**src/rtl/id_frame_collector.sv**
```systemverilog
// Collects the nine per-state digits from the ID sequencer into one ID word and
// flags completed frames and out-of-order state jumps. Optional macro: ID_CHECK_EN.
module id_frame_collector #(
  parameter int NUM_DIGITS = 9
`ifdef ID_CHECK_EN
  , parameter logic [4*NUM_DIGITS-1:0] EXPECTED_ID = 36'h501085972
`endif
) (
  input  logic                    clk,
  input  logic                    reset,
  input  logic [3:0]              state_in,
  input  logic [3:0]              digit_in,
  output logic [4*NUM_DIGITS-1:0] id_word,
  output logic                    frame_valid,
  output logic                    seq_error,
  output logic [3:0]              digit_count,
  output logic                    busy
`ifdef ID_CHECK_EN
  , output logic                  id_match
`endif
);

  localparam int         W         = 4 * NUM_DIGITS;
  localparam logic [3:0] LAST_SLOT = 4'(NUM_DIGITS - 1);
  localparam logic [3:0] INVALID   = 4'b1110;

  typedef enum logic {IDLE, COLLECT} state_t;

  state_t         state_q;
  logic [3:0]     prev_q;
  // Holds at most the first NUM_DIGITS-1 digits; the last digit goes straight to id_word.
  logic [W-5:0]   asm_q;
  logic [W-1:0]   id_word_q;
  logic           frame_valid_q;
  logic           seq_error_q;
  logic [3:0]     digit_count_q;
  logic           busy_q;
  logic           evt;
  logic [W-1:0]   word_d;
`ifdef ID_CHECK_EN
  logic           id_match_q;
`endif

  // NOTE: every signal written in always_comb gets a value on every path, so no latch is inferred.
  always_comb begin
    evt    = (state_in != prev_q);
    word_d = {asm_q, digit_in};
  end

  // NOTE: state registers use non-blocking assignments so all of them update together on the edge.
  always_ff @(posedge clk or posedge reset) begin
    if (reset) begin
      state_q       <= IDLE;
      prev_q        <= INVALID;
      asm_q         <= '0;
      id_word_q     <= '0;
      frame_valid_q <= 1'b0;
      seq_error_q   <= 1'b0;
      digit_count_q <= 4'd0;
      busy_q        <= 1'b0;
`ifdef ID_CHECK_EN
      id_match_q    <= 1'b0;
`endif
    end else begin
      prev_q        <= state_in;
      frame_valid_q <= 1'b0;
      seq_error_q   <= 1'b0;
      if (evt) begin
        case (state_q)
          IDLE: begin
            if (state_in == 4'd0) begin
              asm_q         <= (W-4)'(digit_in);
              digit_count_q <= 4'd1;
              busy_q        <= 1'b1;
              state_q       <= COLLECT;
            end
          end
          COLLECT: begin
            if (state_in == digit_count_q) begin
              if (digit_count_q == LAST_SLOT) begin
                id_word_q     <= word_d;
                frame_valid_q <= 1'b1;
                asm_q         <= '0;
                digit_count_q <= 4'd0;
                busy_q        <= 1'b0;
                state_q       <= IDLE;
`ifdef ID_CHECK_EN
                id_match_q    <= (word_d == EXPECTED_ID);
`endif
              end else begin
                asm_q         <= word_d[W-5:0];
                digit_count_q <= digit_count_q + 4'd1;
              end
            end else begin
              // Out-of-order jump: discard the partial frame; a jump to 0 restarts at once.
              seq_error_q <= 1'b1;
              if (state_in == 4'd0) begin
                asm_q         <= (W-4)'(digit_in);
                digit_count_q <= 4'd1;
              end else begin
                asm_q         <= '0;
                digit_count_q <= 4'd0;
                busy_q        <= 1'b0;
                state_q       <= IDLE;
              end
            end
          end
          default: state_q <= IDLE;
        endcase
      end
    end
  end

  assign id_word     = id_word_q;
  assign frame_valid = frame_valid_q;
  assign seq_error   = seq_error_q;
  assign digit_count = digit_count_q;
  assign busy        = busy_q;
`ifdef ID_CHECK_EN
  assign id_match    = id_match_q;
`else
  // Default build carries no reference comparator.
`endif

endmodule

```
**config.mk**
```make
export PLATFORM = ihp-sg13g2
export DESIGN_NAME = id_frame_collector
export DESIGN_NICKNAME = d
export VERILOG_FILES = /design/src/rtl/id_frame_collector.sv
export SDC_FILE = /design/constraint.sdc
export NUM_CORES = 1
export LEC_CHECK = 0
export BUFFER_PORTS_ARGS = -buffer_cell sg13g2_buf_1
export CAP_MARGIN = 15
export CORE_ASPECT_RATIO = 1.5
export CORE_MARGIN = 25
export CORE_UTILIZATION = 50
export DETAILED_ROUTE_END_ITERATION = 7
export GPL_TIMING_DRIVEN = 0
export PLACE_DENSITY = 0.77
export SYNTH_ARGS = -nofsm -noshare
export SYNTH_HDL_FRONTEND = slang
export SYNTH_SLANG_ARGS = --single-unit
```
**constraint.sdc**
```tcl
create_clock -name clk -period 2.15 [get_ports clk]
set_clock_uncertainty 0.2 [all_clocks]
set_input_delay 0.3225 -clock clk [delete_from_list [all_inputs] [get_ports clk]]
set_output_delay 0.3225 -clock clk [all_outputs]
set_load 0.01 [all_outputs]
```
**ihp-sg13g2_excerpts/config.mk**
```make
# Excerpt of ihp-sg13g2/config.mk
# The design's config.mk overrides what is set with ?=.
export DONT_USE_CELLS += \
sg13g2_lgcp_1 \
sg13g2_sighold \
sg13g2_slgcp_1 \
sg13g2_dfrbp_2
export IO_PLACER_V ?= Metal2
export IO_PLACER_H ?= Metal3
export CORE_MARGIN ?= 17.5
export PLACE_DENSITY ?= 0.65
export MIN_ROUTING_LAYER    ?= Metal2
export MAX_ROUTING_LAYER    ?= Metal5
```
**ihp-sg13g2_excerpts/tech.lef**
```lef
# Excerpt of ihp-sg13g2/lef/sg13g2_tech.lef
LAYER Metal2
  TYPE ROUTING ;
  DIRECTION VERTICAL ;
  PITCH 0.48 ;
  WIDTH 0.20 ;
END Metal2
LAYER Metal3
  TYPE ROUTING ;
  DIRECTION HORIZONTAL ;
  PITCH 0.42 ;
  WIDTH 0.20 ;
END Metal3
LAYER Metal4
  TYPE ROUTING ;
  DIRECTION VERTICAL ;
  PITCH 0.48 ;
  WIDTH 0.20 ;
END Metal4
LAYER Metal5
  TYPE ROUTING ;
  DIRECTION HORIZONTAL ;
  PITCH 0.42 ;
  WIDTH 0.20 ;
END Metal5
# Excerpt of ihp-sg13g2/lef/sg13g2_stdcell.lef
SITE CoreSite
  CLASS CORE ;
  SIZE 0.48 BY 3.78 ;
END CoreSite
```
**ihp-sg13g2_excerpts/setRC.tcl**
```tcl
# Excerpt of ihp-sg13g2/setRC.tcl
# kohm/um and pF/um, for estimates until the routed wires are extracted.
set_layer_rc -layer Metal2 -resistance 2.53519E-03 -capacitance 1.69121E-04
set_layer_rc -layer Metal3 -resistance 1.54329E-03 -capacitance 1.82832E-04
set_layer_rc -layer Metal4 -resistance 6.31424E-04 -capacitance 1.66454E-04
set_layer_rc -layer Metal5 -resistance 6.84051E-04 -capacitance 8.57431E-05
set_wire_rc -signal -resistance 2.07259E-03 -capacitance 1.73072E-04
set_wire_rc -clock -resistance 2.48603E-03 -capacitance 1.44812E-04
```
**ihp-sg13g2_excerpts/cells.lib**
```liberty
/* Parts of the Liberty data used for synthesis and timing (excerpt, values as in the source).
   Cells: for some kinds of gate, the type with the most total area after synthesis. It also covers
   part of the worst setup path after synthesis. Delay tables are given for some arcs of that path.
   Everything else is left out. */
/* ihp-sg13g2/lib/sg13g2_stdcell_typ_1p20V_25C.lib */
library (sg13g2_stdcell_typ_1p20V_25C) {
  delay_model : table_lookup;
  capacitive_load_unit (1,pf);
  leakage_power_unit : "1pW";
  time_unit : "1ns";
  voltage_unit : "1V";
  input_threshold_pct_fall : 50;
  input_threshold_pct_rise : 50;
  nom_temperature : 25;
  nom_voltage : 1.2;
  output_threshold_pct_fall : 50;
  output_threshold_pct_rise : 50;
  slew_lower_threshold_pct_fall : 20;
  slew_lower_threshold_pct_rise : 20;
  slew_upper_threshold_pct_fall : 80;
  slew_upper_threshold_pct_rise : 80;
  operating_conditions (sg13g2_stdcell_typ_1p20V_25C) {
    process : 1;
    temperature : 25;
    voltage : 1.2;
  }
  lu_table_template (TIMING_DELAY_7x7ds1) {
    variable_1 : input_net_transition;
    variable_2 : total_output_net_capacitance;
  }
  cell (sg13g2_buf_8) {
    area : 23.5872;
    pin (X) {
      direction : "output";
      function : "A";
      timing () {
        related_pin : "A";
        timing_sense : positive_unate;
        timing_type : combinational;
        cell_fall (TIMING_DELAY_7x7ds1) {
          index_1 ("0.0186, 0.0966, 0.174, 0.3294, 0.6408, 1.263, 2.5074");
          index_2 ("0.001, 0.1872, 0.312, 0.5184, 0.864, 1.44, 2.4");
          values ( \
            "0.0630408, 0.128584, 0.164302, 0.222447, 0.319423, 0.480942, 0.749679", \
            "0.100198, 0.166951, 0.202729, 0.260967, 0.357986, 0.519298, 0.787991", \
            "0.124937, 0.193854, 0.229647, 0.287936, 0.384826, 0.546217, 0.814808", \
            "0.160674, 0.234479, 0.270332, 0.328381, 0.425315, 0.58644, 0.855168", \
            "0.209615, 0.292884, 0.329405, 0.386781, 0.483137, 0.643491, 0.912004", \
            "0.270826, 0.368124, 0.405768, 0.465241, 0.5607, 0.720198, 0.98756", \
            "0.347584, 0.465706, 0.509064, 0.569767, 0.666411, 0.82741, 1.09411" \
          );
        }
      }
    }
    pin (A) {
      direction : "input";
      capacitance : 0.00856578;
    }
  }
  cell (sg13g2_dfrbpq_1) {
    area : 48.9888;
    cell_leakage_power : 510.516;
    pin (Q) {
      direction : "output";
      function : "IQ";
    }
    pin (CLK) {
      direction : "input";
      capacitance : 0.00276968;
    }
    pin (D) {
      direction : "input";
      capacitance : 0.00141962;
    }
    pin (RESET_B) {
      direction : "input";
      capacitance : 0.00508666;
    }
    ff (IQ,IQN) {
      clear : "RESET_B'";
      clocked_on : "CLK";
      next_state : "D";
    }
  }
  cell (sg13g2_nand2_1) {
    area : 7.2576;
    cell_leakage_power : 81.2456;
    pin (Y) {
      direction : "output";
      function : "!(A*B)";
    }
    pin (A) {
      direction : "input";
      capacitance : 0.00288593;
    }
    pin (B) {
      direction : "input";
      capacitance : 0.00297812;
    }
  }
  cell (sg13g2_nor4_2) {
    area : 21.7728;
    pin (Y) {
      direction : "output";
      function : "!(A+B+C+D)";
      timing () {
        related_pin : "A";
        timing_sense : negative_unate;
        timing_type : combinational;
        cell_rise (TIMING_DELAY_7x7ds1) {
          index_1 ("0.0186, 0.0966, 0.174, 0.3294, 0.6408, 1.263, 2.5074");
          index_2 ("0.001, 0.0468, 0.078, 0.1296, 0.216, 0.36, 0.6");
          values ( \
            "0.111204, 0.386114, 0.570494, 0.875226, 1.38517, 2.23498, 3.65122", \
            "0.13666, 0.41212, 0.597162, 0.9026, 1.41326, 2.26325, 3.67965", \
            "0.153314, 0.431654, 0.616906, 0.92241, 1.43355, 2.28362, 3.69974", \
            "0.175937, 0.465974, 0.651832, 0.95763, 1.47227, 2.31937, 3.73643", \
            "0.202236, 0.523651, 0.715443, 1.02435, 1.53574, 2.3867, 3.80406", \
            "0.226634, 0.61119, 0.819002, 1.14323, 1.66535, 2.51877, 3.93516", \
            "0.251214, 0.738489, 0.981652, 1.3404, 1.89618, 2.77534, 4.20275" \
          );
        }
      }
    }
    pin (A) {
      direction : "input";
      capacitance : 0.00575888;
    }
    pin (B) {
      direction : "input";
      capacitance : 0.00571716;
    }
    pin (C) {
      direction : "input";
      capacitance : 0.00567206;
    }
    pin (D) {
      direction : "input";
      capacitance : 0.00553397;
    }
  }
  cell (sg13g2_o21ai_1) {
    area : 9.072;
    cell_leakage_power : 126.64;
    pin (Y) {
      direction : "output";
      function : "!((A1+A2)*B1)";
    }
    pin (A1) {
      direction : "input";
      capacitance : 0.00337155;
    }
    pin (A2) {
      direction : "input";
      capacitance : 0.0033406;
    }
    pin (B1) {
      direction : "input";
      capacitance : 0.00320963;
    }
  }
}
```
**The excerpt's cells in the synthesized netlist**

Cells by type:

| cell | count | area (um2) |
|---|---|---|
| dfrbpq_1 | 80 | 3919.1 |
| o21ai_1 | 63 | 571.5 |
| nand2_1 | 69 | 500.8 |
| buf_8 | 2 | 47.2 |
| nor4_2 | 1 | 21.8 |
| types not in the excerpt (23) | 96 | 988.8 |
| total | 311 | 6049.2 |

**Cell delays on the worst setup path before layout**

Ideal clock, no wire load.

- Path kind: input to register
- Arrival at the input port: 0.3225 ns

Arcs:

| cell | arc | edge in and out | slew at the input (ns) | fanout | load capacitance (pF) | arc delay (ns) |
|---|---|---|---|---|---|---|
| xor2_1 | B -> X | fall -> fall | 0.0000 | 1 | 0.0058 | 0.0866 |
| nor4_2 | A -> Y | fall -> rise | 0.0672 | 7 | 0.0240 | 0.2656 |
| nand3_1 | C -> Y | rise -> fall | 0.2611 | 4 | 0.0109 | 0.1849 |
| nand2b_1 | A_N -> Y | fall -> fall | 0.1319 | 1 | 0.0084 | 0.1360 |
| buf_8 | A -> X | fall -> fall | 0.0651 | 10 | 0.0588 | 0.1057 |
| buf_16 | A -> X | fall -> fall | 0.0386 | 10 | 0.0315 | 0.0781 |
| o21ai_1 | A2 -> Y | fall -> rise | 0.0226 | 1 | 0.0014 | 0.0629 |

- Arrival: 1.2422 ns
- Required time: 1.8238 ns
- Path slack: 0.5816 ns

==> results.json <==
{
  "cts-resized-gates": 0,
  "path_max_fanout": 8,
  "setup_viol": 0,
  "clock_latency_ps": 330,
  "hold_path_end": "id_word[22]",
  "finalNonFillerCells": 419,
  "grt.busiest_layer": "Metal2",
  "critical-path-top-delay-family": "buffers and inverters",
  "cp_slowest_cell": "nand4_1",
  "path_buf_inv": 4,
  "pin_count": 53,
  "drv_fanout": 1,
  "period_share_pct": 95.1,
  "cts.root.buffer_cell": "buf_4",
  "mostFrequentLayoutCells": "buf_1 (88), dfrbpq_1 (80), nand2_1 (69), o21ai_1 (63), inv_1 (35)",
  "die_x_um": 140,
  "violations": "fanout limit",
  "crit_chain": "xor2_1, nand4_1, nand3_1, nand2b_1, buf_8, buf_1, buf_16, buf_1, o21ai_1",
  "yosys_warnings": 1,
  "drt_pass1_iterations": 4,
  "cts_buffer_depth": 2,
  "ys_ff_latch": 80,
  "worstSetupPathType": "register to register",
  "drtIter0Drc": 108,
  "peakVddDrop_mv": 3.11,
  "cts_buffers": 17,
  "synth.avg_cell_area_um2": 19.5,
  "r2r_cells": 9,
  "use_metal3_pct": 8.90,
  "clock_sink_count": 80,
  "place.gp.congestion": 0.503,
  "nets": 431,
  "worstHoldPathCells": 2,
  "cp_common_cell": "buf_1",
  "relSlewSlack_pct": 86.8,
  "syn_nets": 321,
  "dp.cells": 392,
  "yosys.cell_types.count": 28,
  "min_period_ps": 2050,
  "fmax_mhz": 489,
  "gr-total-overflow": 0,
  "min-delay-start": "id_word[22]",
  "reg2reg_slack_ps": 100,
  "use_metal4_pct": 0.127,
  "grt_usage_pct": 6.42,
  "rsz0062_at_grt": "no",
  "dp_hpwl_um": 8720,
  "critPathMaxStageDelay_ps": 320,
  "hold_slack_ps": 82.9,
  "r2r_end": "asm_q[7]",
  "well_tap_count": 0,
  "antenna_found_initial": 0,
  "cts-htree-levels": 4,
  "cap_violations": 0,
  "seq_area_frac_synth_pct": 64.8,
  "ant_nets": 0,
  "die-area_um2": 25800,
  "start_util_pct": 51.2,
  "coreArea_um2": 11800,
  "r2r-start": "prev_q[2]",
  "pre_cts_slack_ps": -199,
  "layout-drive-gt1-share_pct": 7.40,
  "place_area_um2": 6640,
  "required_ps": 2150,
  "synth_area_um2": 6050,
  "rows": 35,
  "p_leak_uw": 0.332,
  "n_antenna_cell": 0,
  "grt_pass1_wl_um": 17900,
  "routed_wirelength_um": 11100,
  "cp.arrival_ps": 2050,
  "grt_pass1_vias": 2622,
  "worst_hold_path_type": "register to register",
  "cts_tree": "built",
  "worst_pin_slew_ps": 331,
  "stdcell_area_um2": 7170,
  "cp-end-kind": "register",
  "cp.depth": 9,
  "powerDensity_nw_per_um2": 435,
  "startpoint_type": "register",
  "outcome": "complete, but fails checks",
  "detail_route.wl_per_cell_um": 26.6,
  "die_h_um": 185,
  "setup_slack_ps": 104,
  "use_metal2_pct": 17.8,
  "area_delta_synth_final_pct": 18.6,
  "hold_viol": 0,
  "netlist_instances": 311,
  "drc": 0,
  "clkTransAtPathRegs_ps": 30,
  "viasPerCell": 6.10,
  "grt_max_degree": 17,
  "io_buffers": 52,
  "slew_violations": 0,
  "num_vias": 2555,
  "layout_commonest_cell": "buf_1"
}
state kept, by name (all words and copies together), names as in the netlist:
signal / cells
asm_q: 32
frame_valid: 1
digit_count: 4
state_q: 1
seq_error: 1
id_word: 36
busy: 1
prev_q: 4
metrics by stage:
step                total power, uW  util [%]  TNS [ps]
floorplan                      2170         -         0
global placement               2210      54.4    -37690
detailed placement             2210      56.2     -3490
CTS                            3140      60.7         0
global route                   3220      60.7         0
finish                         3120      60.7         0
how the worst max path moves through the flow:
stage | endpoint | from
floorplan | asm_q[0] | reset
global placement | id_word[6] | reset
detailed placement | asm_q[7] | state_in[2]
CTS | asm_q[7] | prev_q[2]
global route | asm_q[7] | prev_q[2]
finish | asm_q[7] | prev_q[2]
layout make-up:
class | count | area (um2)
Buffer | 16 | 243
Clock buffer | 17 | 392
Fill cell | 606 | 4640
Inverter | 35 | 191
Multi-Input combinational cell | 180 | 1700
Sequential cell | 80 | 3920
Timing Repair Buffer | 91 | 733
layer usage:
layer | up-vias | routed length [um]
Metal5 | - | 0
Metal4 | 0 | 390
Metal3 | 76 | 4460
Metal2 | 1172 | 6290
Metal1 | 1307 | -
worst register-to-register path, stage by stage, from the launching register on:
cell and delay (ps):
dfrbpq_1 180, xor2_1 120, nand4_1 320, nand3_1 190
nand2b_1 130, buf_8 80, buf_1 250, buf_16 150
buf_1 190, o21ai_1 100
cells in the mapped netlist (all sizes together):
master / n / area share, %
a21o: 4 / 0.84
a21oi: 5 / 0.75
and2: 1 / 0.15
and4: 1 / 0.24
buf: 16 / 4.0
dfrbpq: 80 / 65
inv: 35 / 3.1
mux2: 10 / 3.0
nand2: 69 / 8.3
nand2b: 1 / 0.15
nand3: 2 / 0.30
nand4: 3 / 0.54
nor2: 3 / 0.36
nor3: 3 / 0.45
nor4: 3 / 0.72
o21ai: 63 / 9.4
or2: 1 / 0.15
or3: 1 / 0.21
or4: 2 / 0.51
xnor2: 1 / 0.24
xor2: 7 / 1.7
cells by family (layout without fill, tap and decap cells):
group                     Yosys count  in the layout  synth area share [%]
and+or+nand+nor                    90             90                  12.1
DFF                                80             80                  64.8
AOI/OAI and AO/OA                  72             72                  11.0
buffers and inverters              51            159                  7.17
muxes                              10             10                  3.03
xor gates and xnor gates            8              8                  1.92
power breakdown:
group / switching, uW / internal (uW) / total (uW)
logic: 81.6 / 54.8 / 136
registers: 11.9 / 2060 / 2070
clock network: 359 / 560 / 919
what timing repair did:
item / 4_1_cts / 5_1_grt
endpoints found under the hold margin: 12 / 0
setup buffers: 2 / 0
hold buffers: 8 / 0
endpoints found under the setup margin: 7 / 0
Power figures use the tool's default switching activity.
